<file path="config.mk">
export PLATFORM = ihp-sg13g2
export DESIGN_NAME = idex_skid_stage
export DESIGN_NICKNAME = d
export VERILOG_FILES = /design/src/rtl/idex_skid_stage.sv
export SDC_FILE = /design/constraint.sdc
export NUM_CORES = 1
export LEC_CHECK = 0
export BUFFER_PORTS_ARGS = -buffer_cell sg13g2_buf_4
export CAP_MARGIN = 20
export CORE_ASPECT_RATIO = 1.25
export CORE_MARGIN = 30
export CORE_UTILIZATION = 45
export DETAILED_ROUTE_END_ITERATION = 10
export PLACE_DENSITY = 0.82
export SLEW_MARGIN = 40
export SYNTH_ARGS = -nofsm -noshare
export SYNTH_HDL_FRONTEND = slang
export SYNTH_SLANG_ARGS = --single-unit
</file>
<file path="constraint.sdc">
create_clock -name clk -period 1.1 [get_ports clk]
set_input_delay 0 -clock clk [delete_from_list [all_inputs] [get_ports clk]]
set_output_delay 0 -clock clk [all_outputs]
set_load 0.03 [all_outputs]
</file>
<file path="src/rtl/idex_skid_stage.sv">
// ---------------------------------------------------------------------------
// idex_skid_stage
// ID -> EX pipeline register with optional two-entry skid buffer.
//
// Decoded-instruction payload, its delay-slot flag and the "next is in a
// delay slot" flag travel together in FIFO order.
//
// SKID=1 : two entries (main + skid). in_ready comes straight from a
//          register, so there is no combinational path from out_ready.
// SKID=0 : single entry. in_ready = !out_valid || out_ready.
//
// Ports
//   clk, rst        clock, synchronous active-high reset
//   flush           discard every held entry; clears ds_fb
//   in_valid/ready  ID-side handshake
//   in_payload      decoded instruction bundle (PAYLOAD_W bits)
//   in_ds           entry sits in a delay slot
//   in_next_ds      the instruction after this entry is in a delay slot
//   out_valid/ready EX-side handshake
//   out_payload     bundle presented to EX (from the main register)
//   out_ds          delay-slot flag of the presented entry
//   ds_fb           in_next_ds of the last accepted entry, fed back to ID
//   stall_cnt       saturating count of back-pressured cycles
// ---------------------------------------------------------------------------
module idex_skid_stage #(
  parameter int PAYLOAD_W = 112,
  parameter int SKID      = 1,
  parameter int CNT_W     = 16
) (
  input  logic                 clk,
  input  logic                 rst,
  input  logic                 flush,
  input  logic                 in_valid,
  output logic                 in_ready,
  input  logic [PAYLOAD_W-1:0] in_payload,
  input  logic                 in_ds,
  input  logic                 in_next_ds,
  output logic                 out_valid,
  input  logic                 out_ready,
  output logic [PAYLOAD_W-1:0] out_payload,
  output logic                 out_ds,
  output logic                 ds_fb,
  output logic [CNT_W-1:0]     stall_cnt
);

  typedef enum logic [1:0] {
    EMPTY = 2'd0,
    ONE   = 2'd1,
    TWO   = 2'd2
  } state_t;

  function automatic logic [CNT_W-1:0] sat_inc(input logic [CNT_W-1:0] v);
    return (&v) ? v : v + CNT_W'(1);
  endfunction

  logic                 vld_p1;
  logic [PAYLOAD_W-1:0] main_payload_p1;
  logic                 main_ds_p1;
  logic                 in_xfer;
  logic                 out_xfer;

  assign in_xfer     = in_valid && in_ready;
  assign out_xfer    = vld_p1 && out_ready;
  assign out_valid   = vld_p1;
  assign out_payload = main_payload_p1;
  assign out_ds      = main_ds_p1;

  generate
    if (SKID != 0) begin : g_skid
      state_t               state_q;
      state_t               state_nxt;
      logic                 rdy_q;
      logic [PAYLOAD_W-1:0] skid_payload_p1;
      logic                 skid_ds_p1;
      logic                 ld_main_in;
      logic                 ld_main_skid;
      logic                 ld_skid;

      assign in_ready = rdy_q;
      assign vld_p1   = (state_q != EMPTY);

      always_comb begin
        state_nxt    = state_q;
        ld_main_in   = 1'b0;
        ld_main_skid = 1'b0;
        ld_skid      = 1'b0;
        case (state_q)
          EMPTY: begin
            if (in_xfer) begin
              state_nxt  = ONE;
              ld_main_in = 1'b1;
            end
          end
          ONE: begin
            if (in_xfer && !out_xfer) begin
              state_nxt = TWO;
              ld_skid   = 1'b1;
            end else if (!in_xfer && out_xfer) begin
              state_nxt = EMPTY;
            end else if (in_xfer && out_xfer) begin
              ld_main_in = 1'b1;
            end
          end
          TWO: begin
            if (out_xfer) begin
              state_nxt    = ONE;
              ld_main_skid = 1'b1;
            end
          end
          default: state_nxt = EMPTY;
        endcase
        // Payload registers may still load under flush; their contents are
        // irrelevant once the state says EMPTY.
        if (flush) state_nxt = EMPTY;
      end

      // ---- stage p1: main + skid registers ----
      always_ff @(posedge clk) begin
        if (rst) begin
          state_q         <= EMPTY;
          rdy_q           <= 1'b1;
          main_payload_p1 <= '0;
          main_ds_p1      <= 1'b0;
          skid_payload_p1 <= '0;
          skid_ds_p1      <= 1'b0;
        end else begin
          state_q <= state_nxt;
          // Ready is precomputed from next state so it leaves a flop.
          rdy_q   <= (state_nxt != TWO);
          if (ld_main_in) begin
            main_payload_p1 <= in_payload;
            main_ds_p1      <= in_ds;
          end else if (ld_main_skid) begin
            main_payload_p1 <= skid_payload_p1;
            main_ds_p1      <= skid_ds_p1;
          end
          if (ld_skid) begin
            skid_payload_p1 <= in_payload;
            skid_ds_p1      <= in_ds;
          end
        end
      end
    end else begin : g_single
      logic vld_q;

      assign vld_p1   = vld_q;
      assign in_ready = !vld_q || out_ready;

      // ---- stage p1: single register ----
      always_ff @(posedge clk) begin
        if (rst) begin
          vld_q           <= 1'b0;
          main_payload_p1 <= '0;
          main_ds_p1      <= 1'b0;
        end else if (flush) begin
          vld_q <= 1'b0;
        end else if (in_xfer) begin
          vld_q           <= 1'b1;
          main_payload_p1 <= in_payload;
          main_ds_p1      <= in_ds;
        end else if (out_xfer) begin
          vld_q <= 1'b0;
        end
      end
    end
  endgenerate

  always_ff @(posedge clk) begin
    if (rst) begin
      ds_fb     <= 1'b0;
      stall_cnt <= '0;
    end else begin
      if (flush) begin
        ds_fb <= 1'b0;
      end else if (in_xfer) begin
        ds_fb <= in_next_ds;
      end
      if (vld_p1 && !out_ready && !flush) begin
        stall_cnt <= sat_inc(stall_cnt);
      end
    end
  end

endmodule

</file>
After elaboration in Yosys (flattened, before gate mapping)
Index checks and enable logic that the tools add are counted.
Operators by class
  $add $sub $neg: 1
  multiply operators: 0
  div/mod/pow operators: 0
  magnitude comparators: 0
  eq/ne operators: 3
  shift operators: 0
  muxes and demuxes: 19
  bitwise gates (word level): 1
  reductions and logical operators: 17
Operator list (count)
  112-bit two-way mux: 2
  16-bit by 1-bit adder with 16-bit output, second input constant: 1
  16-bit AND reduction: 1
  1-bit two-way mux: 10
  2-bit two-way mux: 5
  1-bit logical AND: 7
  2-bit case mux with 3 select lines: 1
  1-bit zero test: 4
  2-bit nonzero test: 2
  2-bit by 1-bit == test with 1-bit output, second input constant: 1
  2-bit == test, second input constant: 1
  2-bit zero test: 1
  2-bit != test, second input constant: 1
  1-bit case mux with 2 select lines: 1
  2-bit AND reduction: 1
  2-bit OR reduction: 1
  1-bit NOT: 1
Word-level totals
  register bits after elaboration: 246
  bits in latches: 0
  bits in writable memories: 0
  memory bits (read-only): 0
  bits of input ports: 119
  output and inout port bits: 132
  logic and storage cells: 49
  memories kept: 0

Longest topological paths before layout
Gate-level depths: netlist (run 1).
  depth after elaboration: 8
  gate-level depth with buffers: 8

Worst setup path after synthesis (run 1)
OpenSTA, ideal clock, no wires.
  path kind: register -> register
  start: reg stall_cnt[1]
  end: reg stall_cnt[11]
  data arrival time: 1101 ps
  data required time: 978 ps
  setup slack: -123 ps
  cell stages (with the launch flop): 6
  clock period less this slack: 1223 ps
  path through: dfrbpq_1 and4_1 nand3_1 buf_2 nor4_1 mux2_1
Between the ends
  longest elaborated chain between the ends: 3
  elaborated cells between the ends (all ways): 4
Ends and longest elaborated chain
  from (decl): line 43  | output logic [CNT_W-1:0] stall_cnt
  from (signal assigned): line 179  | stall_cnt <= sat_inc(stall_cnt);
  branches (longest 3 deep; another with 16-bit by 1-bit adder with 16-bit output)
Several ways; the timed one is not identified.
A chain may end at the register's enable or synchronous reset.

Final worst setup path (run 1)
  start: reg g_skid.state_q[0]
  end: reg main_payload_p1[16], in the netlist out_payload[16]
Between the ends
  longest elaborated chain between the ends: 8
  elaborated cells between the ends (all ways): 17
Ends and longest elaborated chain
  from (decl): line 70  | state_t state_q;
  from (signal assigned): line 127  | state_q <= state_nxt;
  2-bit nonzero test: line 80  | assign vld_p1 = (state_q != EMPTY);
  1-bit logical AND: line 63  | assign out_xfer = vld_p1 && out_ready;
  1-bit logical AND: line 100  | end else if (in_xfer && out_xfer) begin
  1-bit two-way mux: line 100
  1-bit two-way mux: line 98  | end else if (!in_xfer && out_xfer) begin
  1-bit two-way mux: line 95  | if (in_xfer && !out_xfer) begin
  1-bit case mux with 2 select lines: line 87  | case (state_q)
  112-bit two-way mux / 2-bit nonzero test (equally long branches)
  to (signal assigned): line 131  | main_payload_p1 <= in_payload;
  to (signal assigned): line 134  | main_payload_p1 <= skid_payload_p1;
  to (decl): line 57  | logic [PAYLOAD_W-1:0] main_payload_p1;
Parallel ways exist; a longest one is shown, timed or not.

==> impl_metrics.toml, run 1 <==
[drt]
drt_pre_antenna_iters = 7
drt_wl_total_um = 61850
vias_per_cell = 5.755
postRouteAntennaNets = 0
detailedRoute.firstIterationViolations = 1000
wire_per_inst_um = 30.61
via_count = 11630
remaining_drc_errors = 0

[pwr]
max-vdd-ir-drop_v = 0.02082
cellPowerDensity_nw_per_um2 = 677.1
lkg_pwr_uw = 1.166

[placed_design]
place.detailed.hpwl_um = 40910
post-place-cells = 1835
finalWeightedCongestion = 0.5477
io_buffer_count = 250

[setup_path]
critPathLaunch = "g_skid.state_q[0]$_SDFF_PP0_"
critPathCapture = "out_payload[16]$_SDFFE_PP0P_"
cp_num_cells = 8
crit_chain = "nand3b_1, buf_2, buf_8, buf_16, buf_8, mux2_1, nor2_1, nor3_1"
timing.critical_path.slowest_stage_cell = "sg13g2_dfrbpq_2"
worstReg2RegStart = "g_skid.state_q[0]$_SDFF_PP0_"
crit_path_max_incr_delay_ns = 0.19
cp-end-kind = "flip-flop"
worst_ep_required_time_ns = 1.24
timing.reg2reg.setup_slack_ns = -0.07
reg2regPathDepth = 8
critical_path.reg2reg.endpoint = "out_payload[16]$_SDFFE_PP0P_"
cp-start-kind = "flip-flop"
path_max_fanout = 7
worst_path_dominant_cell_family = "buffers and inverters"
worstPathBufferInverterCount = 4
worst_path_most_repeated_cell = "sg13g2_buf_8"
worstPathArrival_ns = 1.31
criticalPathCategory = "reg2reg"

[clock_network]
cts_max_path_buffers = 3
cts_made_buffers = 40
cts_tree = "built"
cts.root.buffer_cell = "sg13g2_buf_8"
path_clk_slew_ns = 0.03
clock_sink_count = 246
worst_skew_pair.late_latency_ns = 0.29
htree_levels = 3

[timing]
fanout_violations = 0
setup_slack_ns = -0.06981
post-route-period-util = 1.063
grt_setup_unrepaired = "true"
relSlewSlack = 0.9138
setup_viol_count_final = 25
f_max_mhz = 854.8
timing.final.max_slew_violations = 0
final.setup_skew_ns = 0.006725
report.final.hold_viol_count = 0
slew_at_the_pin_closest_to_its_max_slew_limit_ns = 0.2161
fin_crit_ns = 1.170

[global_route]
globalRouteOverflowTotal = 0
grt_pass1_vias = 11120
antenna_found_initial = 0
grtUsageTotal = 0.09414
grt_first_pass_wirelength_um = 84660
grt_start_max_net_pins = 9

[die]
i_o_pins = 251
floorplan.die.width_um = 254.9
placeableCoreArea_sq_um = 47030
n_taps = 0
die-height_um = 303.7
initial_core_util = 0.4546
rows = 64
design.die.area_sq_um = 77420

[yosys]
synth-compound-area-share = 0.05440
post_synth_design_cell_area_sq_um = 21380
synthFlopType = "sg13g2_dfrbpq_1"
synth.yosys.seq_area_share = 0.5637
synth_xor_xnor_area_share = 0
synth.lib_cells_used.distinct = 26
combinational_family_with_the_most_area_after_synthesis = "simple AND/OR/NAND/NOR gates"
basic_gate_share_of_the_synthesized_area_counting_and_or_nand_and_nor_cells = 0.2354
average_cell_area_after_synthesis_sq_um = 17.18
synth_seq_cells = 246
netlist_instances = 1244
ys_warn_count = 1
post_synth_mux_area_share = 0.1027

[run]
cap_viol_max_count = 0

[run_status]
failing_checks = "negative setup slack"
run_status = "complete, but fails checks"

[cells_and_area]
mostFrequentLayoutCells = "271 x sg13g2_buf_4, 246 x sg13g2_tiehi, 235 x sg13g2_dfrbpq_1, 178 x sg13g2_nand2_1, 174 x sg13g2_nor2_1"
layout-area-overhead-vs-synth_pct = 60.37
stdcell_count = 2021
postLayoutCoreUtil = 0.7290
layout_commonest_cell = "sg13g2_buf_4"
drive_above_1_share = 0.3251
n_fill_cell = 1804
num-nets-final = 2140
num_antenna_cells = 0

[worst_hold_path]
holdCritPathClass = "in2reg"
==> metrics by stage <==
step                      setup slack (ns)  power [uW]  area (sq um)  hold slack, ns   TNS, ns
final                             -0.06981       23210         34280          0.1295   -0.4949
after floorplan                   -0.01164       13850         23180         0.05872  -0.02565
after global routing               -0.1447       23760         34280          0.1060    -8.542
after CTS                         -0.03404       22700         32010          0.1054   -0.5954
after detailed placement          -0.07066       14990         28190          0.1492    -2.859
after global placement             0.01196       14930         28190          0.1485         0
==> cell usage after synthesis, drive strengths merged (2+ instances only) <==
master  number  area share
a21oi      121       0.051
and2         3      0.0013
and3         3      0.0018
and4         2      0.0014
buf         99       0.041
dfrbpq     246        0.56
inv          8      0.0020
mux2       121        0.10
nand2      235       0.080
nand2b       2     0.00085
nand3       10      0.0042
nand3b       4      0.0024
nand4        5      0.0025
nor2       240       0.081
nor2b        7      0.0030
nor3       120       0.052
nor4         6      0.0031
o21ai        6      0.0025
or2          2     0.00085
==> power breakdown <==
part / total, uW / internal (uW) / switching (uW)
Clock: 7550 / 4830 / 2720
Combinational: 2910 / 1480 / 1430
Sequential: 12800 / 12600 / 174
Total: 23200 / 18900 / 4320
==> how the worst min path moves through the flow <==
| stage | from | endpoint | cells past startpoint |
|---|---|---|---|
| after floorplan | flush | ds_fb$_SDFFE_PP0P_ | 1 |
| final | in_valid | g_skid.state_q[0]$_SDFF_PP0_ | 5 |
| after global routing | in_valid | g_skid.state_q[0]$_SDFF_PP0_ | 5 |
| after CTS | in_valid | g_skid.state_q[0]$_SDFF_PP0_ | 5 |
| after detailed placement | flush | g_skid.state_q[0]$_SDFF_PP0_ | 2 |
| after global placement | flush | g_skid.state_q[0]$_SDFF_PP0_ | 2 |
==> worst reg2reg max path, stage by stage, from the launching register on <==
cell and delay, ns:
sg13g2_dfrbpq_2 0.19, sg13g2_nand3b_1 0.13, sg13g2_buf_2 0.11, sg13g2_buf_8 0.09, sg13g2_buf_16 0.09, sg13g2_buf_8 0.08, sg13g2_mux2_1 0.15, sg13g2_nor2_1 0.04
sg13g2_nor3_1 0.13
==> sequential cells by signal (all words and copies together) (netlist names) <==
name and cells:
g_skid.skid_payload_p1 112, g_skid.skid_ds_p1 1, g_skid.state_q 2, ds_fb 1, in_ready 1, out_payload 112, out_ds 1, stall_cnt 16
==> final cells by class <==
cell class | instances | area (sq um) | share of cell area
clock inverters | 1 | 7.258 | 0.0002117
multi-input cells | 890 | 9419 | 0.2747
flip-flops and latches | 246 | 12070 | 0.3521
clock buffers | 41 | 1664 | 0.04853
inverters | 8 | 45.36 | 0.001323
tie cells | 246 | 1785 | 0.05208
repair buffers | 589 | 9292 | 0.2710
==> kinds of logic after synthesis <==
family | Yosys count
AOI/OAI and AO/OA | 128
buffers and inverters | 107
DFF | 246
muxes | 121
other | 1
and+or+nand+nor | 641
==> routing by layer <==
metal   up-vias  routed length, um  track usage
Metal1     5648                  -            -
Metal4        2               3991     0.004750
Metal5        -                  0            0
Metal3      488              21770       0.1230
Metal2     5492              36090       0.2643
==> what timing repair did <==
action,4_1_cts,5_1_grt
pin swaps,4,34
hold endpoints to repair,229,0
setup endpoints to repair,163,232
resized for setup,40,320
setup buffers,1,26
hold buffers,117,0
Power figures use the tool's default switching activity.
==> run 2, diff against run 1 <==
--- a/config.mk
+++ b/config.mk
@@ -5,13 +5,13 @@
 export SDC_FILE = /design/constraint.sdc
 export NUM_CORES = 1
 export LEC_CHECK = 0
-export BUFFER_PORTS_ARGS = -buffer_cell sg13g2_buf_4
 export CAP_MARGIN = 20
 export CORE_ASPECT_RATIO = 1.25
 export CORE_MARGIN = 30
 export CORE_UTILIZATION = 45
 export DETAILED_ROUTE_END_ITERATION = 10
-export PLACE_DENSITY = 0.82
+export DONT_BUFFER_PORTS = 1
+export PLACE_DENSITY = 0.76
 export SLEW_MARGIN = 40
 export SYNTH_ARGS = -nofsm -noshare
 export SYNTH_HDL_FRONTEND = slang
==> constraint.sdc (replaced) <==
create_clock -name clk -period 1.1 [get_ports clk]
set_input_delay 0.165 -clock clk [delete_from_list [all_inputs] [get_ports clk]]
set_output_delay 0.165 -clock clk [all_outputs]
set_load 0.03 [all_outputs]
==> run 2 against run 1 <==
  * The flow finishes with violations (negative hold slack, negative setup slack)
  * Hold slack got worse by 0.17 ns
  * Clock power fell by 0.8%
  * Sequential cell count did not move
  * Die area did not move
  * Largest cell class unchanged
  * Via count fell by 13%
  * Total power fell by 3.9%
  * Critical path type unchanged
  * Sequential share of layout area rose by 5.0 points
==> impl_metrics.toml, run 2 (synthesized netlist as in run 1, its figures left out) <==
[global_route]
antenna_found_initial = 0
globalRouteOverflowTotal = 0
grt_first_pass_wirelength_um = 75610
busiest_layer = "Metal2"
grt_use_metal2 = 0.2196
grt_pass1_vias = 9906
grt_start_max_net_pins = 249
grt_use_metal4 = 0.006849
grtUsageTotal = 0.08443
gr-usage-metal3 = 0.1221

[cells_and_area]
mostFrequentLayoutCells = "246 x sg13g2_tiehi, 236 x sg13g2_dfrbpq_1, 178 x sg13g2_nor2_1, 178 x sg13g2_nand2_1, 121 x sg13g2_mux2_1"
layout_commonest_cell = "sg13g2_tiehi"
multi_input_area_sq_um = 9076
num-nets-final = 1838
n_fill_cell = 2090
regArea_sq_um = 12070
postLayoutCoreUtil = 0.6385
stdcell_count = 1719
num_antenna_cells = 0
layout-area-overhead-vs-synth_pct = 40.48
drive_above_1_share = 0.1966

[setup_path]
criticalPathCategory = "reg2reg"
worst_path_dominant_cell_family = "buffers and inverters"
crit_path_max_incr_delay_ns = 0.19
worstPathArrival_ns = 1.29
crit_chain = "nand3b_1, buf_4, nand2b_2, buf_8, buf_16, buf_4, nor2_2, nor3_1"
worst_ep_required_time_ns = 1.22
cp-start-kind = "flip-flop"
path_max_fanout = 7
cp-end-kind = "flip-flop"
worst_path_most_repeated_cell = "sg13g2_buf_4"
worstPathBufferInverterCount = 4
timing.critical_path.slowest_stage_cell = "sg13g2_dfrbpq_2"

[timing]
fin_crit_ns = 1.170
relSlewSlack = 0.8778
setup_viol_count_final = 4
post-route-period-util = 1.064
fanout_violations = 0
f_max_mhz = 854.6
final.setup_skew_ns = 0.006419
report.final.hold_viol_count = 3
slew_at_the_pin_closest_to_its_max_slew_limit_ns = 0.3064
timing.final.max_slew_violations = 0
setup-tns-final_ns = -0.1195
setup_slack_ns = -0.07013
grt_setup_unrepaired = "true"
worst_hold_margin_ns = -0.03900

[clock_network]
cts_tree = "built"
clock_sink_count = 246
cts.root.buffer_cell = "sg13g2_buf_8"
cts_made_buffers = 40
htree_levels = 3
cts_max_path_buffers = 3
worst_skew_pair.late_latency_ns = 0.29
path_clk_slew_ns = 0.03

[placed_design]
post-place-cells = 1544
finalWeightedCongestion = 0.5464
io_buffer_count = 0
place.detailed.hpwl_um = 36880

[die]
floorplan.die.width_um = 254.9
initial_core_util = 0.4546
rows = 64
placeableCoreArea_sq_um = 47030
n_taps = 0
i_o_pins = 251
design.die.area_sq_um = 77420
die-height_um = 303.7

[drt]
drt_wl_total_um = 54740
wire_per_inst_um = 31.85
postRouteAntennaNets = 0
via_count = 10170
detailedRoute.firstIterationViolations = 735
drt_pre_antenna_iters = 4
vias_per_cell = 5.917
remaining_drc_errors = 0

[worst_hold_path]
holdCritPathClass = "in2reg"

[run_status]
failing_checks = "negative hold slack, negative setup slack"
run_status = "complete, but fails checks"

[pwr]
max-vdd-ir-drop_v = 0.01966
cellPowerDensity_nw_per_um2 = 742.9
lkg_pwr_uw = 1.343

[run]
cap_viol_max_count = 0
## run 2: cell count changes in the layout (fill, tap and decap cells not counted), sizes merged
cell and delta:
buf -299, dlygate4sd2 -1, dlygate4sd3 -2
## run 2: area by class of cell
type	instances	area share
clock buffers	41	0.05540
flip-flops and latches	246	0.4019
repair buffers	287	0.1793
tie cells	246	0.05945
clock inverters	1	0.0002417
inverters	8	0.001510
multi-input cells	890	0.3022
## run 2: what timing repair did
action	CTS	global route
gates resized for setup	29	280
hold endpoints to repair	228	11
setup buffers	3	17
cloned	0	0
pin swaps	0	41
hold buffers	112	2
setup endpoints to repair	219	235
## run 2: final timing paths
check	to	start	slack [ns]	depth (start not counted)
min reg2reg	g_skid.skid_payload_p1[44]$_SDFFE_PP0P_	g_skid.skid_payload_p1[44]$_SDFFE_PP0P_	0.29	2
min	ds_fb$_SDFFE_PP0P_	rst	-0.04	1
max	out_payload[14]$_SDFFE_PP0P_	g_skid.state_q[1]$_SDFF_PP0_	-0.07	8
max reg2reg	out_payload[14]$_SDFFE_PP0P_	g_skid.state_q[1]$_SDFF_PP0_	-0.07	8
## run 2: per-stage QoR
step | power, uW | setup slack, ns | area (sq um)
floorplan | 13850 | -0.01164 | 23180
global placement | 14200 | -0.01428 | 24210
detailed placement | 14230 | -0.1047 | 24210
CTS | 21960 | -0.03166 | 27880
global route | 22820 | -0.1492 | 30030
finish | 22310 | -0.07013 | 30030
## run 2: where the power goes
part / switching, uW / internal [uW] / total (uW)
sequential: 522 / 12600 / 13100
combinational: 788 / 929 / 1720
clock: 2660 / 4830 / 7490
total: 3970 / 18300 / 22300
## run 2: metal layers
layer	part of all wire	routed length, um
Metal4	0.048	2652
Metal3	0.39	21120
Metal2	0.57	30970
Metal5	0.00015	8
==> run 3, diff against run 2 <==
--- a/config.mk
+++ b/config.mk
@@ -11,7 +11,7 @@
 export CORE_UTILIZATION = 45
 export DETAILED_ROUTE_END_ITERATION = 10
 export DONT_BUFFER_PORTS = 1
-export PLACE_DENSITY = 0.76
+export PLACE_DENSITY = 0.73
 export SLEW_MARGIN = 40
 export SYNTH_ARGS = -nofsm -noshare
 export SYNTH_HDL_FRONTEND = slang
==> constraint.sdc (replaced) <==
create_clock -name clk -period 1.2 [get_ports clk]
set_input_delay 0.18 -clock clk [delete_from_list [all_inputs] [get_ports clk]]
set_output_delay 0.18 -clock clk [all_outputs]
set_load 0.03 [all_outputs]
==> run 3 against run 2 <==
  * The flow finishes with violations (negative hold slack)
  * Setup slack improved by 0.091 ns
  * Die area did not move
  * Sequential power fell by 8%
  * Sequential cell count did not move
  * Critical endpoint is now out_payload[17]$_SDFFE_PP0P_
==> impl_metrics.toml, run 3 (synthesized netlist as in run 1, its figures left out) <==
[die]
floorplan.die.width_um = 254.9
initial_core_util = 0.4546
die-height_um = 303.7
design.die.area_sq_um = 77420
rows = 64
placeableCoreArea_sq_um = 47030
n_taps = 0
i_o_pins = 251

[clock_network]
cts_made_buffers = 40
clock_sink_count = 246
cts_max_path_buffers = 3
cts.root.buffer_cell = "sg13g2_buf_8"
worst_skew_pair.late_latency_ns = 0.29
cts_tree = "built"
path_clk_slew_ns = 0.03
htree_levels = 3

[timing]
fin_crit_ns = 1.179
final.setup_skew_ns = 0.008459
setup_viol_count_final = 0
slew_at_the_pin_closest_to_its_max_slew_limit_ns = 0.5866
post-route-period-util = 0.9828
worst_hold_margin_ns = -0.03025
f_max_mhz = 848.0
grt_setup_unrepaired = "true"
setup-tns-final_ns = 0
report.final.hold_viol_count = 11
relSlewSlack = 0.7660
timing.final.max_slew_violations = 0
fanout_violations = 0

[setup_path]
criticalPathCategory = "reg2reg"
cp-start-kind = "flip-flop"
timing.reg2reg.setup_slack_ns = 0.02
cp-end-kind = "flip-flop"
worst_ep_required_time_ns = 1.34
path_max_fanout = 8
worstPathArrival_ns = 1.32

[global_route]
globalRouteOverflowTotal = 0
antenna_found_initial = 1
grt_pass1_vias = 9727
grtUsageTotal = 0.08234
grt_first_pass_wirelength_um = 73880
grt_start_max_net_pins = 249

[drt]
via_count = 9887
drt_pre_antenna_iters = 4
postRouteAntennaNets = 0
detailedRoute.firstIterationViolations = 676
drt_wl_total_um = 50970
vias_per_cell = 5.789
wire_per_inst_um = 29.84
remaining_drc_errors = 0

[placed_design]
place.detailed.hpwl_um = 36070
finalWeightedCongestion = 0.5447
io_buffer_count = 0
post-place-cells = 1533

[worst_hold_path]
holdCritPathClass = "in2reg"

[pwr]
cell_internal_pwr_uw = 16670
power_frac_clock = 0.338
lkg_pwr_uw = 1.390
power_switching_uw = 3492
seqPwrFrac = 0.596
cellPowerDensity_nw_per_um2 = 715.3
comb_power_share = 0.066
max-vdd-ir-drop_v = 0.01557
sw_frac_of_total = 0.1731

[cells_and_area]
stdcell_count = 1708
num-nets-final = 1826
mostFrequentLayoutCells = "246 x sg13g2_tiehi, 242 x sg13g2_dfrbpq_1, 234 x sg13g2_nand2_1, 231 x sg13g2_nor2_1, 126 x sg13g2_dlygate4sd3_1"
layout-area-overhead-vs-synth_pct = 31.89
layout_commonest_cell = "sg13g2_tiehi"
drive_above_1_share = 0.09315

[run]
cap_viol_max_count = 0

[run_status]
run_status = "complete, but fails checks"
failing_checks = "negative hold slack"
[run 3: cell count changes in the layout (fill, tap and decap cells not counted), moves of 6 or more]
cell | before | now
sg13g2_nor3_2 | 21 | 15
sg13g2_dfrbpq_2 | 10 | 4
sg13g2_buf_8 | 71 | 49
sg13g2_buf_1 | 45 | 65
sg13g2_nand2_1 | 178 | 234
sg13g2_dfrbpq_1 | 236 | 242
sg13g2_nand2_2 | 57 | 1
sg13g2_nor3_1 | 99 | 105
sg13g2_a21oi_2 | 9 | 0
sg13g2_nor2_1 | 178 | 231
sg13g2_dlygate4sd3_1 | 114 | 126
sg13g2_a21oi_1 | 112 | 121
sg13g2_nor2_2 | 62 | 9
sg13g2_buf_16 | 61 | 35
[run 3: area by class of cell]
type	count	area [sq um]
inverters	8	43.55
fillers	2321	18840
clock inverters	1	7.258
flip-flops and latches	246	12060
multi-input cells	890	8551
tie cells	246	1785
diodes	1	5.443
repair buffers	275	4079
clock buffers	41	1664
[run 3: critical path: stages (launching register included)]
cell and delay [ns]:
sg13g2_dfrbpq_2 0.18, sg13g2_nand3b_1 0.10, sg13g2_buf_4 0.10, sg13g2_nand2b_2 0.16, sg13g2_buf_8 0.11, sg13g2_buf_8 0.09
sg13g2_buf_4 0.10, sg13g2_nor2_1 0.10, sg13g2_nor3_1 0.08
[run 3: metal layers]
| metal | wire length, um | part of all wire | vias to the layer above | global-route usage |
|---|---|---|---|---|
| Metal4 | 1880 | 0.037 | 0 | 0.001988 |
| Metal2 | 28850 | 0.57 | 4588 | 0.2197 |
| Metal3 | 20240 | 0.40 | 276 | 0.1184 |
| Metal1 | - | - | 5023 | - |
| Metal5 | 0 | 0 | - | 0 |
[run 3: path summary, 6_finish.rpt]
check | startpoint | to | depth (start not counted)
setup reg to reg | g_skid.state_q[1]$_SDFF_PP0_ | out_payload[17]$_SDFFE_PP0P_ | 8
hold reg to reg | g_skid.skid_payload_p1[109]$_SDFFE_PP0P_ | g_skid.skid_payload_p1[109]$_SDFFE_PP0P_ | 2
hold / removal | rst | g_skid.skid_payload_p1[109]$_SDFFE_PP0P_ | 1
setup / recovery | g_skid.state_q[1]$_SDFF_PP0_ | out_payload[17]$_SDFFE_PP0P_ | 8
[run 3: repair_timing]
| action | in CTS | in global routing |
|---|---|---|
| hold endpoints to repair | 202 | 11 |
| setup buffers | 1 | 6 |
| setup endpoints to repair | 93 | 206 |
| resized for setup | 4 | 67 |
| hold buffers | 115 | 11 |
| pin swaps | 0 | 5 |
[run 3: power by group through the flow]
stage / logic [uW] / registers [uW] / clock network, uW
6_report: 1330 / 12000 / 6830
5_1_grt: 1450 / 12100 / 7190
4_1_cts: 1180 / 12000 / 6880
3_5_place_dp: 889 / 12100 / 0
3_3_place_gp: 870 / 12100 / 0
2_1_floorplan: 709 / 12000 / 0
[run 3: stage by stage]
step	hold slack, ns	utilization	area [sq um]	setup slack (ns)	total power (uW)
3_5_place_dp	0.2467	0.5098	23980	-0.1138	13010
3_3_place_gp	0.2423	0.5097	23970	-0.04212	12980
5_1_grt	-0.01700	0.5995	28190	-0.07277	20690
6_report	-0.03025	0.5995	28190	0.02069	20170
2_1_floorplan	0.2387	-	23170	0.02885	12690
4_1_cts	0.0002287	0.5859	27550	0.008463	20090
